Note: the PDK is modified. The flow below ran on IHP SG13G2 with a modified .lib file, in which the cells' delays, pin capacitances and power were randomly rescaled. The results are therefore not those of the original IHP SG13G2. The other PDK files (.lef, .gds, wire RC) are unchanged.

==> src/rtl/pulse_link_pkg.sv <==
// ============================================================================
// pulse_link_pkg : shared state encodings and link timing for the
// pulse-interval transmitter and receiver.
// Optional feature macro: PULSE_TX_PARITY_EN (appends an even-parity symbol).
// Revision: 1.0
// ============================================================================
`default_nettype none

package pulse_link_pkg;

    typedef enum logic [2:0] {
        ST_IDLE    = 3'd0,
        ST_PRE_HI  = 3'd1,
        ST_PRE_LO  = 3'd2,
        ST_GAP_A   = 3'd3,
        ST_PULSE_A = 3'd4,
        ST_GAP_B   = 3'd5,
        ST_PULSE_B = 3'd6,
        ST_GUARD   = 3'd7
    } pulse_state_e;

    localparam int DEF_DATA_W       = 4;
    localparam int DEF_START_PULSES = 3;
    localparam int DEF_SHORT_GAP    = 2;
    localparam int DEF_LONG_GAP     = 6;
    localparam int DEF_IDLE_GAP     = 16;

    // One symbol: both gaps plus its two single-cycle pulses.
    localparam int DEF_SYMBOL_LEN   = DEF_SHORT_GAP + DEF_LONG_GAP + 2;

`ifdef PULSE_TX_PARITY_EN
    localparam bit PARITY_EN = 1'b1;
`else
    localparam bit PARITY_EN = 1'b0;
`endif
    localparam int PARITY_SYMS = PARITY_EN ? 1 : 0;

    function automatic int symbol_len(input int short_gap, input int long_gap);
        return short_gap + long_gap + 2;
    endfunction

    function automatic int gap_cnt_w(input int long_gap, input int idle_gap);
        return $clog2(((long_gap > idle_gap) ? long_gap : idle_gap) + 1);
    endfunction

endpackage

`default_nettype wire

==> src/rtl/pulse_interval_tx_if.sv <==
// ============================================================================
// pulse_interval_tx_if : word handshake and serial line of the pulse-interval
// transmitter. master = word source / line observer, slave = transmitter.
// Revision: 1.0
// ============================================================================
`default_nettype none

interface pulse_interval_tx_if
    import pulse_link_pkg::*;
#(
    parameter int DATA_W = DEF_DATA_W
);
    logic [DATA_W-1:0] TX_DATA_IN;
    logic              TX_VALID_IN;
    logic              TX_READY_OUT;
    logic              DATA_OUT;
    logic              BUSY_OUT;
    logic              FRAME_DONE_OUT;

    modport master (
        output TX_DATA_IN,
        output TX_VALID_IN,
        input  TX_READY_OUT,
        input  DATA_OUT,
        input  BUSY_OUT,
        input  FRAME_DONE_OUT
    );

    modport slave (
        input  TX_DATA_IN,
        input  TX_VALID_IN,
        output TX_READY_OUT,
        output DATA_OUT,
        output BUSY_OUT,
        output FRAME_DONE_OUT
    );
endinterface

`default_nettype wire

==> src/rtl/pulse_symbol_gen.sv <==
// ============================================================================
// pulse_symbol_gen : sequences one GAP_A/PULSE_A/GAP_B/PULSE_B symbol per start.
// Exposes its next phase so the parent can register line outputs from it.
// Revision: 1.0
// ============================================================================
`default_nettype none

module pulse_symbol_gen
    import pulse_link_pkg::*;
#(
    parameter int SHORT_GAP = DEF_SHORT_GAP,
    parameter int LONG_GAP  = DEF_LONG_GAP,
    parameter int CNT_W     = gap_cnt_w(DEF_LONG_GAP, DEF_IDLE_GAP)
)(
    input  wire logic   clk_i,
    input  wire logic   rst_n_i,
    input  wire logic   start_i,
    input  wire logic   bit_i,
    output pulse_state_e phase_d_o,
    output logic        done_o
);

    pulse_state_e     phase_q, phase_d;
    logic [CNT_W-1:0] cnt_q, cnt_d;
    logic             bit_q, bit_d;

    always_comb begin
        phase_d = phase_q;
        cnt_d   = cnt_q;
        bit_d   = bit_q;
        case (phase_q)
            ST_GAP_A: begin
                if (cnt_q == CNT_W'(1)) phase_d = ST_PULSE_A;
                else                    cnt_d   = cnt_q - 1'b1;
            end
            ST_PULSE_A: begin
                phase_d = ST_GAP_B;
                cnt_d   = bit_q ? CNT_W'(SHORT_GAP) : CNT_W'(LONG_GAP);
            end
            ST_GAP_B: begin
                if (cnt_q == CNT_W'(1)) phase_d = ST_PULSE_B;
                else                    cnt_d   = cnt_q - 1'b1;
            end
            default: phase_d = ST_IDLE;
        endcase
        // A new symbol may begin straight out of PULSE_B so bits abut with no idle cycle.
        if (start_i && (phase_q == ST_IDLE || phase_q == ST_PULSE_B)) begin
            phase_d = ST_GAP_A;
            cnt_d   = bit_i ? CNT_W'(LONG_GAP) : CNT_W'(SHORT_GAP);
            bit_d   = bit_i;
        end
    end

    always_ff @(posedge clk_i or negedge rst_n_i) begin
        if (!rst_n_i) begin
            phase_q <= ST_IDLE;
            cnt_q   <= '0;
            bit_q   <= 1'b0;
        end else begin
            phase_q <= phase_d;
            cnt_q   <= cnt_d;
            bit_q   <= bit_d;
        end
    end

    assign phase_d_o = phase_d;
    assign done_o    = (phase_q == ST_PULSE_B);

endmodule

`default_nettype wire

==> src/rtl/pulse_interval_tx.sv <==
// ============================================================================
// pulse_interval_tx : serialises a word as preamble + one two-pulse symbol per
// bit (MSB first), then holds an idle guard. Macro PULSE_TX_PARITY_EN adds a parity symbol.
// Revision: 1.0
// ============================================================================
`default_nettype none

module pulse_interval_tx
    import pulse_link_pkg::*;
#(
    parameter int DATA_W       = DEF_DATA_W,
    parameter int START_PULSES = DEF_START_PULSES,
    parameter int SHORT_GAP    = DEF_SHORT_GAP,
    parameter int LONG_GAP     = DEF_LONG_GAP,
    parameter int IDLE_GAP     = DEF_IDLE_GAP
)(
    input  wire logic          CLK_IN,
    input  wire logic          RSTN_IN,
    pulse_interval_tx_if.slave tx_if
);

    localparam int NSYM  = DATA_W + PARITY_SYMS;
    localparam int CNT_W = gap_cnt_w(LONG_GAP, IDLE_GAP);
    localparam int PRE_W = $clog2(START_PULSES + 1);
    localparam int SYM_W = $clog2(NSYM + 1);

    pulse_state_e     state_q, state_d;
    logic [CNT_W-1:0] guard_q, guard_d;
    logic [PRE_W-1:0] pre_left_q, pre_left_d;
    logic [SYM_W-1:0] sym_left_q, sym_left_d;
    logic [NSYM-1:0]  shreg_q, shreg_d;
    logic [NSYM-1:0]  load_word;
    logic             data_q, ready_q, busy_q, done_q;

    pulse_state_e     sg_phase_d;
    logic             sg_start;
    logic             sg_done;

`ifdef PULSE_TX_PARITY_EN
    assign load_word = {tx_if.TX_DATA_IN, ^tx_if.TX_DATA_IN};
`else
    assign load_word = tx_if.TX_DATA_IN;
`endif

    // Start a symbol after the last preamble pulse, and after every PULSE_B that has a successor.
    assign sg_start = ((state_q == ST_PRE_HI) && (pre_left_q == '0)) ||
                      (sg_done && (sym_left_q != '0));

    pulse_symbol_gen #(
        .SHORT_GAP (SHORT_GAP),
        .LONG_GAP  (LONG_GAP),
        .CNT_W     (CNT_W)
    ) u_symbol_gen (
        .clk_i     (CLK_IN),
        .rst_n_i   (RSTN_IN),
        .start_i   (sg_start),
        .bit_i     (shreg_q[NSYM-1]),
        .phase_d_o (sg_phase_d),
        .done_o    (sg_done)
    );

    always_comb begin
        state_d    = state_q;
        guard_d    = guard_q;
        pre_left_d = pre_left_q;
        sym_left_d = sym_left_q;
        shreg_d    = shreg_q;
        case (state_q)
            ST_IDLE: begin
                if (tx_if.TX_VALID_IN && ready_q) begin
                    state_d    = ST_PRE_HI;
                    pre_left_d = PRE_W'(START_PULSES - 1);
                    sym_left_d = SYM_W'(NSYM);
                    shreg_d    = load_word;
                end
            end
            ST_PRE_HI: begin
                if (pre_left_q == '0) begin
                    state_d = sg_phase_d;
                end else begin
                    state_d    = ST_PRE_LO;
                    pre_left_d = pre_left_q - 1'b1;
                end
            end
            ST_PRE_LO: state_d = ST_PRE_HI;
            ST_GAP_A, ST_PULSE_A, ST_GAP_B: state_d = sg_phase_d;
            ST_PULSE_B: begin
                if (sym_left_q == '0) begin
                    state_d = ST_GUARD;
                    guard_d = CNT_W'(IDLE_GAP);
                end else begin
                    state_d = sg_phase_d;
                end
            end
            default: begin
                if (guard_q == CNT_W'(1)) state_d = ST_IDLE;
                else                      guard_d = guard_q - 1'b1;
            end
        endcase
        if (sg_start) begin
            sym_left_d = sym_left_q - 1'b1;
            shreg_d    = shreg_q << 1;
        end
    end

    always_ff @(posedge CLK_IN or negedge RSTN_IN) begin
        if (!RSTN_IN) begin
            state_q    <= ST_GUARD;
            guard_q    <= CNT_W'(IDLE_GAP);
            pre_left_q <= '0;
            sym_left_q <= '0;
            shreg_q    <= '0;
            data_q     <= 1'b0;
            ready_q    <= 1'b0;
            busy_q     <= 1'b1;
            done_q     <= 1'b0;
        end else begin
            state_q    <= state_d;
            guard_q    <= guard_d;
            pre_left_q <= pre_left_d;
            sym_left_q <= sym_left_d;
            shreg_q    <= shreg_d;
            data_q     <= (state_d == ST_PRE_HI) || (state_d == ST_PULSE_A) ||
                          (state_d == ST_PULSE_B);
            ready_q    <= (state_d == ST_IDLE);
            busy_q     <= (state_d != ST_IDLE);
            // sym_left_q is already zero throughout the final symbol.
            done_q     <= (state_d == ST_PULSE_B) && (sym_left_q == '0);
        end
    end

    assign tx_if.TX_READY_OUT   = ready_q;
    assign tx_if.DATA_OUT       = data_q;
    assign tx_if.BUSY_OUT       = busy_q;
    assign tx_if.FRAME_DONE_OUT = done_q;

endmodule

`default_nettype wire

==> src/flat_wrapper.sv <==
// flat-port wrapper written by rule: the top's interface ports become plain ports
module pulse_interval_tx_flat import pulse_link_pkg::*;
#(
    parameter int DATA_W       = DEF_DATA_W,
    parameter int START_PULSES = DEF_START_PULSES,
    parameter int SHORT_GAP    = DEF_SHORT_GAP,
    parameter int LONG_GAP     = DEF_LONG_GAP,
    parameter int IDLE_GAP     = DEF_IDLE_GAP
)
  (CLK_IN, RSTN_IN, tx_if_TX_DATA_IN, tx_if_TX_VALID_IN, tx_if_TX_READY_OUT, tx_if_DATA_OUT, tx_if_BUSY_OUT, tx_if_FRAME_DONE_OUT);
  pulse_interval_tx_if #(.DATA_W(DATA_W)) tx_if_i ();
  input  wire logic CLK_IN;
  input  wire logic RSTN_IN;
  input wire logic [$bits(tx_if_i.TX_DATA_IN)-1:0] tx_if_TX_DATA_IN;
  input wire logic [$bits(tx_if_i.TX_VALID_IN)-1:0] tx_if_TX_VALID_IN;
  output wire logic [$bits(tx_if_i.TX_READY_OUT)-1:0] tx_if_TX_READY_OUT;
  output wire logic [$bits(tx_if_i.DATA_OUT)-1:0] tx_if_DATA_OUT;
  output wire logic [$bits(tx_if_i.BUSY_OUT)-1:0] tx_if_BUSY_OUT;
  output wire logic [$bits(tx_if_i.FRAME_DONE_OUT)-1:0] tx_if_FRAME_DONE_OUT;
  assign tx_if_i.TX_DATA_IN = tx_if_TX_DATA_IN;
  assign tx_if_i.TX_VALID_IN = tx_if_TX_VALID_IN;
  assign tx_if_TX_READY_OUT = tx_if_i.TX_READY_OUT;
  assign tx_if_DATA_OUT = tx_if_i.DATA_OUT;
  assign tx_if_BUSY_OUT = tx_if_i.BUSY_OUT;
  assign tx_if_FRAME_DONE_OUT = tx_if_i.FRAME_DONE_OUT;
  pulse_interval_tx #(.DATA_W(DATA_W), .START_PULSES(START_PULSES), .SHORT_GAP(SHORT_GAP), .LONG_GAP(LONG_GAP), .IDLE_GAP(IDLE_GAP)) u_core (.CLK_IN(CLK_IN), .RSTN_IN(RSTN_IN), .tx_if(tx_if_i));
endmodule
==> config.mk <==
export PLATFORM = ihp-sg13g2
export DESIGN_NAME = pulse_interval_tx_flat
export DESIGN_NICKNAME = d
export VERILOG_FILES = /design/src/rtl/pulse_link_pkg.sv /design/src/rtl/pulse_interval_tx_if.sv /design/src/rtl/pulse_symbol_gen.sv /design/src/rtl/pulse_interval_tx.sv /design/src/flat_wrapper.sv
export SDC_FILE = /design/constraint.sdc
export NUM_CORES = 1
export LEC_CHECK = 0
export ABC_AREA = 1
export ABC_CLOCK_PERIOD_IN_PS = 3680
export BUFFER_PORTS_ARGS = -buffer_cell sg13g2_buf_2
export CAP_MARGIN = 20
export CORE_AREA = 18 18 112 115
export CTS_BUF_LIST = sg13g2_buf_4
export CTS_CLUSTER_SIZE = 5
export DETAILED_ROUTE_END_ITERATION = 10
export DIE_AREA = 0 0 130 133
export GPL_ROUTABILITY_DRIVEN = 0
export LIB_FILES = /design/modified/sg13g2_stdcell_typ_1p20V_25C.lib
export PLACE_DENSITY = 0.47
export SLEW_MARGIN = 10
export SYNTH_ARGS = -nofsm -noshare
export SYNTH_HDL_FRONTEND = slang
export SYNTH_SLANG_ARGS = --single-unit
==> constraint.sdc <==
create_clock -name CLK_IN -period 3.68 [get_ports CLK_IN]
set_input_delay 0.184 -clock CLK_IN [delete_from_list [all_inputs] [get_ports CLK_IN]]
set_output_delay 0.184 -clock CLK_IN [all_outputs]
set_load 0.02 [all_outputs]
==> ihp-sg13g2_excerpts/config.mk <==
# From ihp-sg13g2/config.mk (excerpt)
# The design's config.mk overrides what is set with ?=.
export DONT_USE_CELLS += \
sg13g2_lgcp_1 \
sg13g2_sighold \
sg13g2_slgcp_1 \
sg13g2_dfrbp_2
export IO_PLACER_V ?= Metal2
export IO_PLACER_H ?= Metal3
export CORE_MARGIN ?= 17.5
export PLACE_DENSITY ?= 0.65
export MIN_ROUTING_LAYER    ?= Metal2
export MAX_ROUTING_LAYER    ?= Metal5
==> ihp-sg13g2_excerpts/tech.lef <==
# From ihp-sg13g2/lef/sg13g2_tech.lef (excerpt)
LAYER Metal2
  TYPE ROUTING ;
  DIRECTION VERTICAL ;
  PITCH 0.48 ;
  WIDTH 0.20 ;
END Metal2
LAYER Metal3
  TYPE ROUTING ;
  DIRECTION HORIZONTAL ;
  PITCH 0.42 ;
  WIDTH 0.20 ;
END Metal3
LAYER Metal4
  TYPE ROUTING ;
  DIRECTION VERTICAL ;
  PITCH 0.48 ;
  WIDTH 0.20 ;
END Metal4
LAYER Metal5
  TYPE ROUTING ;
  DIRECTION HORIZONTAL ;
  PITCH 0.42 ;
  WIDTH 0.20 ;
END Metal5
# From ihp-sg13g2/lef/sg13g2_stdcell.lef (excerpt)
SITE CoreSite
  CLASS CORE ;
  SIZE 0.48 BY 3.78 ;
END CoreSite
==> ihp-sg13g2_excerpts/setRC.tcl <==
# From ihp-sg13g2/setRC.tcl (excerpt)
# Resistance in kohm and capacitance in pF, per um of wire. Final timing uses extracted values instead.
set_layer_rc -layer Metal2 -resistance 2.53519E-03 -capacitance 1.69121E-04
set_layer_rc -layer Metal3 -resistance 1.54329E-03 -capacitance 1.82832E-04
set_layer_rc -layer Metal4 -resistance 6.31424E-04 -capacitance 1.66454E-04
set_layer_rc -layer Metal5 -resistance 6.84051E-04 -capacitance 8.57431E-05
set_wire_rc -signal -resistance 2.07259E-03 -capacitance 1.73072E-04
set_wire_rc -clock -resistance 2.48603E-03 -capacitance 1.44812E-04
==> ihp-sg13g2_excerpts/modified/cells.lib <==
/* modified .lib (not the original values) */
/* An excerpt, not the whole library; the values are the modified ones that the flow read. It holds,
   for a selection of cell families, the type with the most instances after synthesis of run 1. Some
   cells of the worst setup path after layout of run 1 are included. Some of that path's arcs have
   their delay table, with only the index points near the path's slews and loads. Of an arc's
   conditions, only those that set its delay on the path are kept. The other tables are samples, cut
   to their first index points. Other cells, attributes and tables are omitted. */
/* /design/modified/sg13g2_stdcell_typ_1p20V_25C.lib (modified) */
library (sg13g2_stdcell_typ_1p20V_25C) {
  delay_model : table_lookup;
  capacitive_load_unit (1,pf);
  leakage_power_unit : "1pW";
  time_unit : "1ns";
  voltage_unit : "1V";
  input_threshold_pct_fall : 50;
  input_threshold_pct_rise : 50;
  nom_voltage : 1.2;
  output_threshold_pct_fall : 50;
  output_threshold_pct_rise : 50;
  slew_lower_threshold_pct_fall : 20;
  slew_lower_threshold_pct_rise : 20;
  slew_upper_threshold_pct_fall : 80;
  slew_upper_threshold_pct_rise : 80;
  power_lut_template (POWER_7x7ds1) {
    variable_1 : input_transition_time;
    variable_2 : total_output_net_capacitance;
  }
  lu_table_template (TIMING_DELAY_7x7ds1) {
    variable_1 : input_net_transition;
    variable_2 : total_output_net_capacitance;
  }
  power_lut_template (passive_POWER_7x1ds1) {
    variable_1 : input_transition_time;
  }
  cell (sg13g2_a21oi_1) {
    area : 9.072;
    cell_leakage_power : 61.8176;
    pin (Y) {
      direction : "output";
      function : "!((A1*A2)+B1)";
      max_capacitance : 0.3;
    }
    pin (A1) {
      direction : "input";
      capacitance : 0.00244128;
    }
    pin (A2) {
      direction : "input";
      capacitance : 0.00247009;
    }
    pin (B1) {
      direction : "input";
      capacitance : 0.00233141;
    }
  }
  cell (sg13g2_a22oi_1) {
    area : 10.8486;
    pin (Y) {
      direction : "output";
      function : "!((A1*A2)+(B1*B2))";
      max_capacitance : 0.3;
      timing () {
        related_pin : "B2";
        timing_sense : negative_unate;
        timing_type : combinational;
        when : "(A1 * !A2)";
        cell_fall (TIMING_DELAY_7x7ds1) {
          index_1 ("0.3294, 0.6408");
          index_2 ("0.001, 0.0234");
          values ( \
            "0.157217, 0.441929", \
            "0.202776, 0.582824" \
          );
        }
      }
    }
    pin (A1) {
      direction : "input";
      capacitance : 0.00251392;
    }
    pin (A2) {
      direction : "input";
      capacitance : 0.00250751;
    }
    pin (B1) {
      direction : "input";
      capacitance : 0.00246067;
    }
    pin (B2) {
      direction : "input";
      capacitance : 0.00244247;
    }
  }
  cell (sg13g2_and2_1) {
    area : 9.072;
    cell_leakage_power : 67.4289;
    pin (X) {
      direction : "output";
      function : "(A*B)";
      max_capacitance : 0.3;
      timing () {
        related_pin : "A";
        timing_sense : positive_unate;
        timing_type : combinational;
        cell_rise (TIMING_DELAY_7x7ds1) {
          index_1 ("0.0186, 0.0966, 0.174");
          index_2 ("0.001, 0.0234");
          values ( \
            "0.0643086, 0.13103", \
            "0.0955326, 0.163198", \
            "0.116023, 0.184489" \
          );
        }
      }
    }
    pin (A) {
      direction : "input";
      capacitance : 0.00226288;
    }
    pin (B) {
      direction : "input";
      capacitance : 0.00225715;
    }
  }
  cell (sg13g2_dfrbpq_1) {
    area : 48.9888;
    cell_leakage_power : 536.042;
    pin (Q) {
      direction : "output";
      function : "IQ";
      max_capacitance : 0.3;
      timing () {
        related_pin : "CLK";
        timing_sense : non_unate;
        timing_type : rising_edge;
        cell_rise (TIMING_DELAY_7x7ds1) {
          index_1 ("0.0186, 0.0966");
          index_2 ("0.001, 0.0234");
          values ( \
            "0.268857, 0.381076", \
            "0.333479, 0.446687" \
          );
        }
      }
    }
    pin (CLK) {
      direction : "input";
      capacitance : 0.00288047;
      internal_power () {
        rise_power (passive_POWER_7x1ds1) {
          index_1 ("0.0186, 0.0966, 0.174");
          values ( \
            "0.0112677, 0.0108737, 0.0109006" \
          );
        }
      }
    }
    pin (D) {
      direction : "input";
      capacitance : 0.0014764;
    }
    pin (RESET_B) {
      direction : "input";
      capacitance : 0.00529013;
    }
    ff (IQ,IQN) {
      clear : "RESET_B'";
      clocked_on : "CLK";
      next_state : "D";
    }
  }
  cell (sg13g2_inv_1) {
    area : 5.4432;
    cell_leakage_power : 34.0217;
    pin (Y) {
      direction : "output";
      function : "!(A)";
      max_capacitance : 0.3;
      timing () {
        related_pin : "A";
        timing_sense : negative_unate;
        timing_type : combinational;
        cell_fall (TIMING_DELAY_7x7ds1) {
          index_1 ("0.0966, 0.174");
          index_2 ("0.001, 0.0234");
          values ( \
            "0.0456368, 0.135527", \
            "0.0579678, 0.174679" \
          );
        }
      }
    }
    pin (A) {
      direction : "input";
      capacitance : 0.0025807;
    }
  }
  cell (sg13g2_nand2_1) {
    area : 7.2576;
    cell_leakage_power : 82.8705;
    pin (Y) {
      direction : "output";
      function : "!(A*B)";
      max_capacitance : 0.3;
      timing () {
        related_pin : "B";
        timing_sense : negative_unate;
        timing_type : combinational;
        cell_rise (TIMING_DELAY_7x7ds1) {
          index_1 ("0.0186, 0.0966");
          index_2 ("0.001, 0.0234");
          values ( \
            "0.0434257, 0.147989", \
            "0.085668, 0.218896" \
          );
        }
      }
    }
    pin (A) {
      direction : "input";
      capacitance : 0.00346312;
    }
    pin (B) {
      direction : "input";
      capacitance : 0.00357374;
    }
  }
  cell (sg13g2_nor2_1) {
    area : 7.2576;
    cell_leakage_power : 63.0219;
    pin (Y) {
      direction : "output";
      function : "!(A+B)";
      max_capacitance : 0.3;
      timing () {
        related_pin : "B";
        timing_sense : negative_unate;
        timing_type : combinational;
        cell_rise (TIMING_DELAY_7x7ds1) {
          index_1 ("0.0186, 0.0966");
          index_2 ("0.001, 0.0234, 0.039");
          values ( \
            "0.0595454, 0.282045, 0.433401", \
            "0.0979747, 0.341356, 0.49288" \
          );
        }
      }
      internal_power () {
        related_pin : "B";
        rise_power (POWER_7x7ds1) {
          index_1 ("0.0186, 0.0966, 0.174");
          index_2 ("0.001, 0.0234, 0.039");
          values ( \
            "0.00130969, 0.00155465, 0.00155612", \
            "0.00126078, 0.00140614, 0.00142697", \
            "0.00135113, 0.00139317, 0.00140434" \
          );
        }
      }
    }
    pin (A) {
      direction : "input";
      capacitance : 0.00237173;
    }
    pin (B) {
      direction : "input";
      capacitance : 0.00227687;
    }
  }
  cell (sg13g2_o21ai_1) {
    area : 9.072;
    cell_leakage_power : 79.7832;
    pin (Y) {
      direction : "output";
      function : "!((A1+A2)*B1)";
      max_capacitance : 0.3;
      timing () {
        related_pin : "B1";
        timing_sense : negative_unate;
        timing_type : combinational;
        when : "(!A1 * A2)";
        cell_rise (TIMING_DELAY_7x7ds1) {
          index_1 ("0.174, 0.3294");
          index_2 ("0.001, 0.0234");
          values ( \
            "0.0881423, 0.258664", \
            "0.113163, 0.340622" \
          );
        }
      }
      internal_power () {
        related_pin : "B1";
        rise_power (POWER_7x7ds1) {
          index_1 ("0.0186, 0.0966");
          index_2 ("0.001, 0.0234, 0.039");
          values ( \
            "0.00163983, 0.00213711, 0.00212973", \
            "0.00149133, 0.00190857, 0.0019463" \
          );
        }
      }
    }
    pin (A1) {
      direction : "input";
      capacitance : 0.00320297;
    }
    pin (A2) {
      direction : "input";
      capacitance : 0.00317357;
    }
    pin (B1) {
      direction : "input";
      capacitance : 0.00304915;
    }
  }
  cell (sg13g2_or2_1) {
    area : 9.072;
    cell_leakage_power : 65.4901;
    pin (X) {
      direction : "output";
      function : "(A+B)";
      max_capacitance : 0.3;
      timing () {
        related_pin : "A";
        timing_sense : positive_unate;
        timing_type : combinational;
        cell_rise (TIMING_DELAY_7x7ds1) {
          index_1 ("0.0186, 0.0966");
          index_2 ("0.001, 0.0234, 0.039");
          values ( \
            "0.0653854, 0.141916, 0.192298", \
            "0.108495, 0.185632, 0.236076" \
          );
        }
      }
    }
    pin (A) {
      direction : "input";
      capacitance : 0.00202437;
    }
    pin (B) {
      direction : "input";
      capacitance : 0.00188364;
    }
  }
  cell (sg13g2_xnor2_1) {
    area : 14.5152;
    cell_leakage_power : 144.128;
    pin (Y) {
      direction : "output";
      function : "!(A^B)";
      max_capacitance : 0.3;
      timing () {
        related_pin : "A";
        timing_sense : non_unate;
        timing_type : combinational;
        cell_rise (TIMING_DELAY_7x7ds1) {
          index_1 ("0.0186, 0.0966, 0.174");
          index_2 ("0.001, 0.0234");
          values ( \
            "0.0538521, 0.184551", \
            "0.0811184, 0.216397", \
            "0.0980567, 0.243903" \
          );
        }
      }
    }
    pin (A) {
      direction : "input";
      capacitance : 0.00640884;
    }
    pin (B) {
      direction : "input";
      capacitance : 0.00580067;
    }
  }
}
(results with the modified .lib)
Use of the excerpt's cells after synthesis of run 1 --
Cells by type:
- dfrbpq_1 | count 30, area of all instances 1469.7 um^2
- inv_1 | count 30, area of all instances 163.3 um^2
- nor2_1 | count 23, area of all instances 166.9 um^2
- o21ai_1 | count 22, area of all instances 199.6 um^2
- nand2_1 | count 16, area of all instances 116.1 um^2
- and2_1 | count 12, area of all instances 108.9 um^2
- a21oi_1 | count 6, area of all instances 54.4 um^2
- a22oi_1 | count 3, area of all instances 32.5 um^2
- xnor2_1 | count 2, area of all instances 29.0 um^2
- or2_1 | count 1, area of all instances 9.1 um^2
- types not in the excerpt (16) | count 45, area of all instances 484.4 um^2
- total | count 190, area of all instances 2834.0 um^2

Cell delays on the worst setup path of the routed design of run 1 --
With extracted wires. A load is pins plus wire; the timer also models wire resistance, so a delay can differ from the table's value at that load.
Start of the path: path type flip-flop to flip-flop, launch clock arrival 0.2761 ns
Arcs:
- dfrbpq_1 | pins CLK->Q, edge in and out rise->rise, wire delay to the input 0.0000 ns, input transition 0.0449 ns, output load 0.0117 pF, cell delay 0.3443 ns
- inv_1 | pins A->Y, edge in and out rise->fall, wire delay to the input 0.0001 ns, input transition 0.0971 ns, output load 0.0119 pF, cell delay 0.0894 ns
- nand2_1 | pins B->Y, edge in and out fall->rise, wire delay to the input 0.0000 ns, input transition 0.0653 ns, output load 0.0091 pF, cell delay 0.1125 ns
- nor2_2 | pins B->Y, edge in and out rise->fall, wire delay to the input 0.0001 ns, input transition 0.0918 ns, output load 0.0068 pF, cell delay 0.0834 ns
- nor2_1 | pins B->Y, edge in and out fall->rise, wire delay to the input 0.0000 ns, input transition 0.0518 ns, output load 0.0118 pF, cell delay 0.1878 ns
- inv_2 | pins A->Y, edge in and out rise->fall, wire delay to the input 0.0001 ns, input transition 0.1942 ns, output load 0.0259 pF, cell delay 0.1218 ns
- nor2_1 | pins B->Y, edge in and out fall->rise, wire delay to the input 0.0003 ns, input transition 0.0928 ns, output load 0.0209 pF, cell delay 0.3116 ns
- a22oi_1 | pins B2->Y, edge in and out rise->fall, wire delay to the input 0.0003 ns, input transition 0.3456 ns, output load 0.0042 pF, cell delay 0.2003 ns
- o21ai_1 | pins B1->Y, edge in and out fall->rise, wire delay to the input 0.0000 ns, input transition 0.1850 ns, output load 0.0024 pF, cell delay 0.1008 ns
End of the path: data arrival time 1.8291 ns, data required time 3.7221 ns, setup slack 1.8929 ns

(results with the modified .lib)
==> reports/metrics.csv, run 1 <==
stage;metric;value;unit
run_status;status;completed;
sta;share of the clock period used by the worst path;0.486;
sta;max-fanout violation count;0;
clock_tree;clock root cell;buf_4;
clock_tree;Reg clk slew, reported paths;0.04;ns
sta;Hold Violations, Final;0;
global_route;largest net degree at the start of global routing;9;
placement;Post-Place Worst Slack;1.91;ns
cells_and_area;Area Overhead vs Synth;9.22;%
route;WL per Instance;19.4;um
route;WL Metal4;61;um
critical_path;critical path class;flop to flop;
critical_path;RR Startpoint;u_core.u_symbol_gen.phase_q[0];
cells_and_area;layout cell share with drive strength beyond 1;0.195;
floorplan;Starting Density;0.320;
placement;cell total after placement;204;
cells_and_area;fin cells;215;
route;Post-Route WL;4.17;mm
clock_tree;H-tree levels;3;
global_route;grt ovf;0;
synthesis;distinct cell type count after synthesis;26;
route;top layer in use;Metal4;
clock_tree;CTS tree;done;
synthesis;syn nets;197;
critical_path;crit-path max FO;7;
cells_and_area;ANT cells;0;
floorplan;core footprint;8850;sq um
route;Post-DRT Antenna Nets;0;
floorplan;num ports;11;
clock_tree;CTS Hold Buffers Added;0;
critical_path;CP Data Arrival Time;1.83;ns
pwr;Pleak;269;nW
sta;max-slew violation total from the final report;0;
sta;Final min period;1.79;ns
clock_tree;clock tree buffer depth;2;
global_route;first-pass GRT wire length;6.88;mm
critical_path;CP endpoint kind;flop;
critical_path;required time of the worst setup path;3.72;ns
sta;setup tns final;0;ns
critical_path;FF-to-FF path depth;8;
synthesis;Yosys Warn Count;1;
clock_tree;Post-CTS Setup Bufs;0;
synthesis;syn avg cell area;14.9;sq um
sta;clk_skew;0.00486;ns
floorplan;num rows;25;
sta;Fmax;560;MHz
worst_hold_path;Hold Path Class;primary input to flop;
run;max-capacitance violation count;0;
clock_tree;Worst-Skew Late Latency;0.28;ns
global_route;overall routing resource usage;0.0375;
worst_hold_path;Worst Min Path Start;tx_if_TX_DATA_IN[1];
global_route;vias in the first global route;1256;
floorplan;tap cells;0;
sta;pin slew with the least headroom to its limit;0.370;ns
pwr;Max VDD drop;1.55;mV
placement;DP HPWL;3.30;mm
synthesis;sequential area share after synthesis;0.519;
route;DRT Pass-1 Iters;4;
route;post-route DRC violation count;0;
route;Metal2 Wirelength;2.09;mm
clock_tree;clock buffer count from CTS;9;
sta;Slew Limit Headroom;0.852;
sta;RSZ-0062 raised after global routing;no;
critical_path;CP Launch Point;u_core.u_symbol_gen.phase_q[0];
critical_path;R2R Setup Slk;1.89;ns
floorplan;die area;17300;sq um
critical_path;reg2reg end;u_core.shreg_q[2];
sta;final worst slack;1.89;ns
synthesis;Mapped Cells;190;
route;Avg Vias per Cell;5.60;
synthesis;mapped cell area;2830;sq um
cells_and_area;Nets;222;
synthesis;Yosys reg bits;30;
route;Metal3 routed WL;2.01;mm
placement;input/output buffers;10;
floorplan;die height;133;um
critical_path;Setup crit end;u_core.shreg_q[2];
critical_path;Worst setup SP type;flop;
global_route;initial antenna violation count;0;
pwr;power per cell area;300;nW/um^2
sta;setup violators final;0;
route;initial drt markers;35;
route;total number of vias;1205;
clock_tree;CTS sink cnt;30;
floorplan;die width;130;um
cells_and_area;fillers;590;
clock_tree;post-cts resize count;0;
## worst max-delay path, stage by stage, from the launching register on
cell,delay (ns)
dfrbpq_1,0.34
inv_1,0.09
nand2_1,0.11
nor2_2,0.08
nor2_1,0.19
inv_2,0.12
nor2_1,0.31
a22oi_1,0.20
o21ai_1,0.10
## how the worst min path moves through the flow
stage	cells after the start	end	slack, ns
3_5_place_dp	3	u_core.shreg_q[1]	0.47
2_1_floorplan	0	u_core.guard_q[0]	0.35
3_3_place_gp	3	u_core.shreg_q[1]	0.46
4_1_cts	3	u_core.shreg_q[1]	0.16
6_report	3	u_core.shreg_q[1]	0.17
5_1_grt	3	u_core.shreg_q[1]	0.15
## cell type report
class	count	area [sq um]	area share
Sequential cell	30	1470	0.475
Multi-Input combinational cell	120	1110	0.360
Inverter	40	250	0.0809
Clock buffer	9	131	0.0422
Timing Repair Buffer	14	120	0.0387
Clock inverter	2	10.9	0.00352
## where the power goes
group	total (mW)	internal (mW)	switching (mW)
clock network	0.140	0.0615	0.0787
registers	0.599	0.567	0.0320
logic	0.190	0.0680	0.122
## placed cells by master, fill, tap and decap left out, types with 3 or more instances in the layout
| cell type | count |
|---|---|
| inv_2 | 6 |
| and3_1 | 4 |
| nor2_1 | 23 |
| nand2b_1 | 3 |
| inv_1 | 32 |
| nand2_1 | 16 |
| a22oi_1 | 3 |
| buf_1 | 4 |
| dfrbpq_1 | 30 |
| buf_4 | 9 |
| and2_1 | 12 |
| nand2_2 | 5 |
| nor2_2 | 3 |
| buf_2 | 10 |
| a21oi_1 | 6 |
| nand3_1 | 7 |
| o21ai_1 | 22 |
| inv_4 | 4 |
## registers in the layout, indices dropped and copies added (netlist names)
signal and flops:
u_core.shreg_q 4, u_core.u_symbol_gen.bit_q 1, u_core.state_q 3, u_core.guard_q 5
u_core.tx_if.BUSY_OUT 1, u_core.tx_if.DATA_OUT 1, u_core.sym_left_q 3, u_core.pre_left_q 2
u_core.tx_if.TX_READY_OUT 1, u_core.tx_if.FRAME_DONE_OUT 1, u_core.u_symbol_gen.phase_q 3, u_core.u_symbol_gen.cnt_q 5
## Yosys cell counts
cell type / count / share of area
a21o_1: 2 / 0.0090
a21oi_1: 6 / 0.019
a22oi_1: 3 / 0.011
and2_1: 12 / 0.038
and3_1: 4 / 0.018
and3_2: 2 / 0.0090
and4_1: 1 / 0.0051
dfrbpq_1: 30 / 0.52
inv_1: 30 / 0.058
inv_2: 6 / 0.015
inv_4: 4 / 0.015
nand2_1: 16 / 0.041
nand2_2: 5 / 0.019
nand2b_1: 3 / 0.0096
nand2b_2: 1 / 0.0051
nand3_1: 7 / 0.022
nor2_1: 23 / 0.059
nor2_2: 3 / 0.012
nor2b_1: 2 / 0.0064
nor3_1: 2 / 0.0064
nor3_2: 1 / 0.0058
nor4_2: 1 / 0.0077
o21ai_1: 22 / 0.070
or2_1: 1 / 0.0032
xnor2_1: 2 / 0.010
xor2_1: 1 / 0.0051
## metal layers
| layer | vias to the layer above | track usage |
|---|---|---|
| Metal1 | 668 | - |
| Metal5 | - | 0 |
| Metal2 | 527 | 0.0907 |
| Metal3 | 10 | 0.0632 |
| Metal4 | 0 | 0 |
## kinds of logic after synthesis
logic type / count (synthesis) / share of synthesized area
flip-flops: 30 / 0.519
XOR/XNOR: 3 / 0.0154
AO/OA/AOI/OAI: 33 / 0.110
buffers and inverters: 40 / 0.0884
AND/OR/NAND/NOR: 84 / 0.268
## stage by stage
| stage | hold WS (ns) | power (mW) | util | instance area [sq um] |
|---|---|---|---|---|
| floorplan | 0.351 | 0.739 | - | 2830 |
| global placement | 0.458 | 0.801 | 0.334 | 2950 |
| detailed placement | 0.469 | 0.796 | 0.334 | 2950 |
| CTS | 0.157 | 0.939 | 0.350 | 3100 |
| global route | 0.148 | 0.984 | 0.350 | 3100 |
| finish | 0.166 | 0.929 | 0.350 | 3100 |
No activity file was read; power rests on OpenSTA's default activity.
==> inputs of run 2 (changes only) <==
- ABC_CLOCK_PERIOD_IN_PS: 3680 -> 1600
- PLACE_DENSITY: 0.47 -> 0.49
- clock period: 3.68 -> 1.6 ns (I/O delays scaled with it)
(results with the modified .lib)
==> reports/metrics.csv, run 2 (same netlist as run 1, synthesis figures left out) <==
stage;metric;value;unit;change
run_status;status;finished with violations;;
run_status;failing checks;negative setup slack;;
route;post-route DRC violation count;0;;unchanged
clock_tree;CTS sink cnt;30;;unchanged
global_route;largest net degree at the start of global routing;9;;unchanged
placement;DP HPWL;3.48;mm;+5.7%
clock_tree;CTS tree;done;;
cells_and_area;storage element area;1480;sq um;+0.37%
floorplan;die height;133;um;unchanged
cells_and_area;most frequent cells in the layout;68 x buf_1, 27 x dfrbpq_1, 24 x inv_1, 22 x o21ai_1, 17 x buf_2;;
sta;pin slew with the least headroom to its limit;0.286;ns;-0.0847 ns
sta;Fmax;570;MHz;+1.9%
floorplan;core footprint;8850;sq um;unchanged
critical_path;CP Data Arrival Time;1.82;ns;about the same
critical_path;Worst setup SP type;flop;;
pwr;Design Power;2.30;mW;+150%
cells_and_area;most common cell after layout, fill and taps aside;buf_1;;
clock_tree;clock tree buffer depth;2;;unchanged
pwr;combinational share of power;0.266;;+0.062
route;Metal3 routed WL;2.14;mm;+6.5%
pwr;switching pwr;0.606;mW;+160%
clock_tree;Worst-Skew Late Latency;0.28;ns;about the same
pwr;Pleak;239;nW;-11%
route;Post-DRT Antenna Nets;0;;unchanged
cells_and_area;area of the multi-input gates;1200;sq um;+8.1%
sta;final worst slack;-0.154;ns;-2.05 ns
global_route;overall routing resource usage;0.0429;;+0.00534
floorplan;num ports;11;;unchanged
critical_path;critical path class;flop to flop;;
sta;max-fanout violation count;0;;unchanged
global_route;first-pass GRT wire length;8.06;mm;+17%
route;Avg Vias per Cell;4.99;;-11%
floorplan;tap cells;0;;unchanged
cells_and_area;fillers;588;;-0.34%
clock_tree;Reg clk slew, reported paths;0.05;ns;about the same
pwr;sequential share of power;0.594;;-0.051
critical_path;slowest stage cell on the critical path;nand2b_2;;
pwr;Max VDD drop;4.94;mV;+220%
clock_tree;H-tree levels;3;;unchanged
critical_path;crit-path max FO;3;;-4
clock_tree;clock root cell;buf_4;;
route;Post-Route WL;4.90;mm;+18%
cells_and_area;ANT cells;0;;unchanged
pwr;power per cell area;601;nW/um^2;+100%
cells_and_area;layout cell share with drive strength beyond 1;0.303;;+0.108
floorplan;die width;130;um;unchanged
pwr;Clock Power Share;0.140;;-0.011
sta;Hold Violations, Final;0;;unchanged
cells_and_area;Area Overhead vs Synth;35.1;%;
route;WL per Instance;16.9;um;-13%
critical_path;CP endpoint kind;flop;;
pwr;internal power;1.70;mW;+140%
sta;setup violators final;20;;+20
critical_path;Worst path most repeated cell;nand2_2;;
critical_path;worst-path cell chain;inv_2 -> buf_1 -> nand3_1 -> nand2b_2 -> nand2_2 -> nand2_2 -> nand2_1 -> nor2b_1;;
placement;input/output buffers;10;;unchanged
sta;share of the clock period used by the worst path;1.10;;+0.610
critical_path;FF-to-FF path depth;8;;unchanged
route;WL Metal4;103;um;+69%
sta;Slew Limit Headroom;0.886;;+0.0338
worst_hold_path;Worst Hold Depth;3;;unchanged
floorplan;Starting Density;0.320;;unchanged
sta;max-slew violation total from the final report;0;;unchanged
sta;Final min period;1.75;ns;-0.0333 ns
pwr;Net Sw Frac;0.263;;+0.0130
cells_and_area;Nets;297;;+34%
sta;clk_skew;0.00674;ns;+0.00188 ns
run;max-capacitance violation count;0;;unchanged
route;DRT Pass-1 Iters;4;;unchanged
floorplan;num rows;25;;unchanged
route;Metal2 Wirelength;2.66;mm;+27%
floorplan;die area;17300;sq um;unchanged
global_route;grt ovf;0;;unchanged
route;initial drt markers;49;;+40%
cells_and_area;Core Util, Final;0.433;;+0.0829
clock_tree;CTS Hold Buffers Added;0;;unchanged
critical_path;required time of the worst setup path;1.66;ns;-2.06 ns
global_route;initial antenna violation count;0;;unchanged
critical_path;critical path's largest stage delay;0.34;ns;about the same
clock_tree;clock buffer count from CTS;9;;unchanged
route;total number of vias;1447;;+20%
sta;RSZ-0062 raised after global routing;yes;;
critical_path;R2R Setup Slk;-0.15;ns;-2.05 ns
global_route;vias in the first global route;1497;;+19%
cells_and_area;Top Registers;u_core.guard_q x5, u_core.u_symbol_gen.cnt_q x5, u_core.shreg_q x4;;
worst_hold_path;Hold Path Class;primary input to flop;;
[run 2: area by class of cell]
type	instances	share of cell area
clock buffers	9	0.0341
clock inverters	2	0.00284
inverters	40	0.0692
multi-input cells	120	0.315
flip-flops and latches	30	0.385
repair buffers	89	0.194
[run 2: worst paths after layout]
path	startpoint	endpoint
max	u_core.state_q[2]	u_core.guard_q[4]
min	tx_if_TX_DATA_IN[0]	u_core.shreg_q[0]
max reg2reg	u_core.state_q[2]	u_core.guard_q[4]
min reg2reg	u_core.shreg_q[2]	u_core.shreg_q[2]
max in group asynchronous	RSTN_IN	u_core.u_symbol_gen.cnt_q[3]
min in group asynchronous	RSTN_IN	u_core.u_symbol_gen.phase_q[2]
[run 2: worst max-delay path: cells and delay by family, from the launching register on]
kind | cells | cell delay (ns)
flip-flops | 1 | 0.32
AND/OR/NAND/NOR | 6 | 1.08
buffers and inverters | 2 | 0.13
[run 2: routing by layer]
metal / global-route usage / part of all wire
Metal2: 0.110 / 0.54
Metal4: 0 / 0.021
Metal3: 0.0678 / 0.44
Metal5: 0 / 0
[run 2: power groups by stage]
stage | registers (mW) | clock network (mW) | logic, mW
6_report | 1.37 | 0.322 | 0.613
5_1_grt | 1.39 | 0.371 | 0.708
4_1_cts | 1.37 | 0.335 | 0.566
3_5_place_dp | 1.38 | 0 | 0.542
3_3_place_gp | 1.37 | 0 | 0.547
2_1_floorplan | 1.39 | 0 | 0.309
[run 2: what timing repair did]
item | CTS | global route
setup buffers | 15 | 15
gates cloned | 0 | 0
gates resized for setup | 13 | 32
pin swaps | 16 | 20
endpoints found under the setup margin | 14 | 28
[run 2: per-stage QoR]
| step | std cells | hold WS, ns | setup slack, ns | TNS [ns] | area (sq um) |
|---|---|---|---|---|---|
| after floorplan | 190 | 0.247 | 0.0891 | 0 | 2830 |
| after global placement | 251 | 0.348 | -0.0437 | -0.164 | 3300 |
| after detailed placement | 251 | 0.363 | -0.0585 | -0.323 | 3300 |
| after CTS | 275 | 0.0396 | -0.0478 | -0.239 | 3580 |
| after global routing | 290 | 0.0174 | -0.302 | -4.90 | 3830 |
| final | 290 | 0.0438 | -0.154 | -1.09 | 3830 |
==> inputs of run 3 (changes only) <==
==> constraint.sdc (replaced) <==
create_clock -name CLK_IN -period 1.6 [get_ports CLK_IN]
set_input_delay 0.32 -clock CLK_IN [delete_from_list [all_inputs] [get_ports CLK_IN]]
set_output_delay 0.32 -clock CLK_IN [all_outputs]
set_load 0.02 [all_outputs]
(results with the modified .lib)
==> reports/metrics.csv, run 3 (same netlist as run 1, synthesis figures left out) <==
stage;metric;value;unit;change
clock_tree;Worst-Skew Late Latency;0.28;ns;about the same
cells_and_area;most common cell after layout, fill and taps aside;buf_1;;
critical_path;Worst setup SP type;flop;;
route;post-route DRC violation count;0;;unchanged
critical_path;CP delay by family, top;simple AND/OR/NAND/NOR gates;;
critical_path;critical path's largest stage delay;0.34;ns;about the same
sta;pin slew with the least headroom to its limit;0.294;ns;+0.00842 ns
route;Avg Vias per Cell;5.15;;+3.1%
clock_tree;H-tree levels;3;;unchanged
run_status;status;finished with violations;;
critical_path;Bufs and invs on worst path;3;;+1
sta;clk_skew;0.00610;ns;-0.000637 ns
cells_and_area;layout cell share with drive strength beyond 1;0.330;;+0.0262
route;Post-DRT Antenna Nets;0;;unchanged
clock_tree;Reg clk slew, reported paths;0.05;ns;about the same
global_route;initial antenna violation count;0;;unchanged
sta;max-slew violation total from the final report;0;;unchanged
pwr;Design Power;2.30;mW;about the same
floorplan;Starting Density;0.320;;unchanged
floorplan;num ports;11;;unchanged
cells_and_area;Core Util, Final;0.414;;-0.0185
sta;max-fanout violation count;0;;unchanged
global_route;largest net degree at the start of global routing;9;;unchanged
placement;input/output buffers;10;;unchanged
route;Metal2 Wirelength;2.58;mm;-2.8%
cells_and_area;ANT cells;0;;unchanged
worst_hold_path;Hold Path Class;primary input to flop;;
sta;share of the clock period used by the worst path;1.01;;-0.0876
clock_tree;clock root cell;buf_4;;
pwr;power per cell area;629;nW/um^2;+4.5%
sta;Hold Violations, Final;0;;unchanged
sta;RSZ-0062 raised after global routing;yes;;
floorplan;die width;130;um;unchanged
route;total number of vias;1405;;-2.9%
cells_and_area;most frequent cells in the layout;54 x buf_1, 25 x inv_1, 22 x o21ai_1, 19 x dfrbpq_1, 16 x buf_2;;
route;WL per Instance;17.9;um;+5.8%
floorplan;die height;133;um;unchanged
critical_path;critical path class;flop to flop;;
global_route;first-pass GRT wire length;7.78;mm;-3.5%
critical_path;required time of the worst setup path;1.65;ns;about the same
route;initial drt markers;40;;-18%
sta;hold_ws;0.278;ns;+0.235 ns
global_route;grt ovf;0;;unchanged
clock_tree;clock buffer count from CTS;9;;unchanged
sta;Slew Limit Headroom;0.883;;-0.00336
global_route;overall routing resource usage;0.0421;;-0.000821
global_route;vias in the first global route;1433;;-4.3%
sta;final worst slack;-0.0135;ns;+0.140 ns
floorplan;num rows;25;;unchanged
clock_tree;CTS tree;done;;
critical_path;CP Data Arrival Time;1.67;ns;-0.15 ns
pwr;Pleak;249;nW;+4.1%
run;max-capacitance violation count;0;;unchanged
sta;setup tns final;-0.0135;ns;+1.07 ns
sta;Final min period;1.61;ns;-0.140 ns
cells_and_area;Area Overhead vs Synth;29.3;%;
critical_path;slowest stage cell on the critical path;dfrbpq_2;;
critical_path;crit-path max FO;2;;-1
pwr;Max VDD drop;5.73;mV;+16%
sta;setup violators final;1;;-95%
cells_and_area;Top Registers;u_core.guard_q x5, u_core.u_symbol_gen.cnt_q x5, u_core.shreg_q x4;;
sta;Fmax;620;MHz;+8.7%
critical_path;CP endpoint kind;flop;;
clock_tree;clock tree buffer depth;2;;unchanged
floorplan;core footprint;8850;sq um;unchanged
route;WL Metal4;15;um;-85%
route;DRT Pass-1 Iters;4;;unchanged
clock_tree;CTS sink cnt;30;;unchanged
route;Metal3 routed WL;2.28;mm;+6.6%
cells_and_area;Nets;280;;-5.7%
floorplan;die area;17300;sq um;unchanged
placement;DP HPWL;3.45;mm;-0.97%
cells_and_area;fillers;566;;-3.7%
route;Post-Route WL;4.88;mm;-0.45%
run_status;failing checks;negative setup slack;;
floorplan;tap cells;0;;unchanged
clock_tree;CTS Hold Buffers Added;0;;unchanged
critical_path;worst-path cell chain;inv_2 -> nor2_2 -> inv_2 -> o21ai_1 -> nand2_2 -> nor2_2 -> nand2_2 -> buf_1 -> a21oi_1;;
## run 3: cell types whose count changed in the layout (fill, tap and decap cells not counted), sizes merged
cell / before / now
buf: 98 / 81
## run 3: what timing repair did
| action | in CTS | in global routing |
|---|---|---|
| setup buffers | 10 | 10 |
| resized for setup | 10 | 36 |
| pin swaps | 9 | 27 |
| endpoints found under the setup margin | 9 | 25 |
## run 3: area by class of cell
| type | instances | area [sq um] | area share |
|---|---|---|---|
| timing repair buffer | 72 | 575 | 0.157 |
| sequential | 30 | 1490 | 0.406 |
| clock inverter | 2 | 10.9 | 0.00297 |
| inverter | 40 | 263 | 0.0718 |
| clock buffer | 9 | 131 | 0.0356 |
| multi-input combinational | 120 | 1200 | 0.326 |
## run 3: metal layers
metal   up-vias  GRT usage  part of all wire
Metal2      612      0.101              0.53
Metal1      787          -                 -
Metal5        -          0                 0
Metal3        6     0.0712              0.47
Metal4        0          0            0.0031
## run 3: worst reg2reg max path, stage delays in order (launching register included)
cell and delay (ns):
dfrbpq_2 0.34, inv_2 0.04, nor2_2 0.10, inv_2 0.05, o21ai_1 0.21, nand2_2 0.15
nor2_2 0.16, nand2_2 0.13, buf_1 0.10, a21oi_1 0.11
## run 3: worst paths after layout
path / startpoint / end / slack (ns) / cells after the start
hold reg to reg: u_core.shreg_q[2] / u_core.shreg_q[2] / 0.50 / 2
setup / recovery: u_core.u_symbol_gen.phase_q[2] / u_core.u_symbol_gen.cnt_q[4] / -0.01 / 9
max in group asynchronous: RSTN_IN / u_core.u_symbol_gen.cnt_q[4] / 0.79 / 2
min in group asynchronous: RSTN_IN / u_core.pre_left_q[1] / 0.37 / 1
hold / removal: tx_if_TX_DATA_IN[1] / u_core.shreg_q[1] / 0.28 / 3
setup reg to reg: u_core.u_symbol_gen.phase_q[2] / u_core.u_symbol_gen.cnt_q[4] / -0.01 / 9
## run 3: power by group
part	total, mW	internal, mW	switching [mW]
logic	0.586	0.232	0.354
clock network	0.335	0.142	0.193
registers	1.38	1.32	0.0670
total	2.30	1.69	0.614
## run 3: metrics by stage
step                std cells  worst slack [ns]  area (sq um)
floorplan                 190            0.0891          2830
global route              273            -0.123          3670
global placement          242           -0.0646          3240
CTS                       263           -0.0337          3480
detailed placement        242           -0.0559          3240
finish                    273           -0.0135          3670
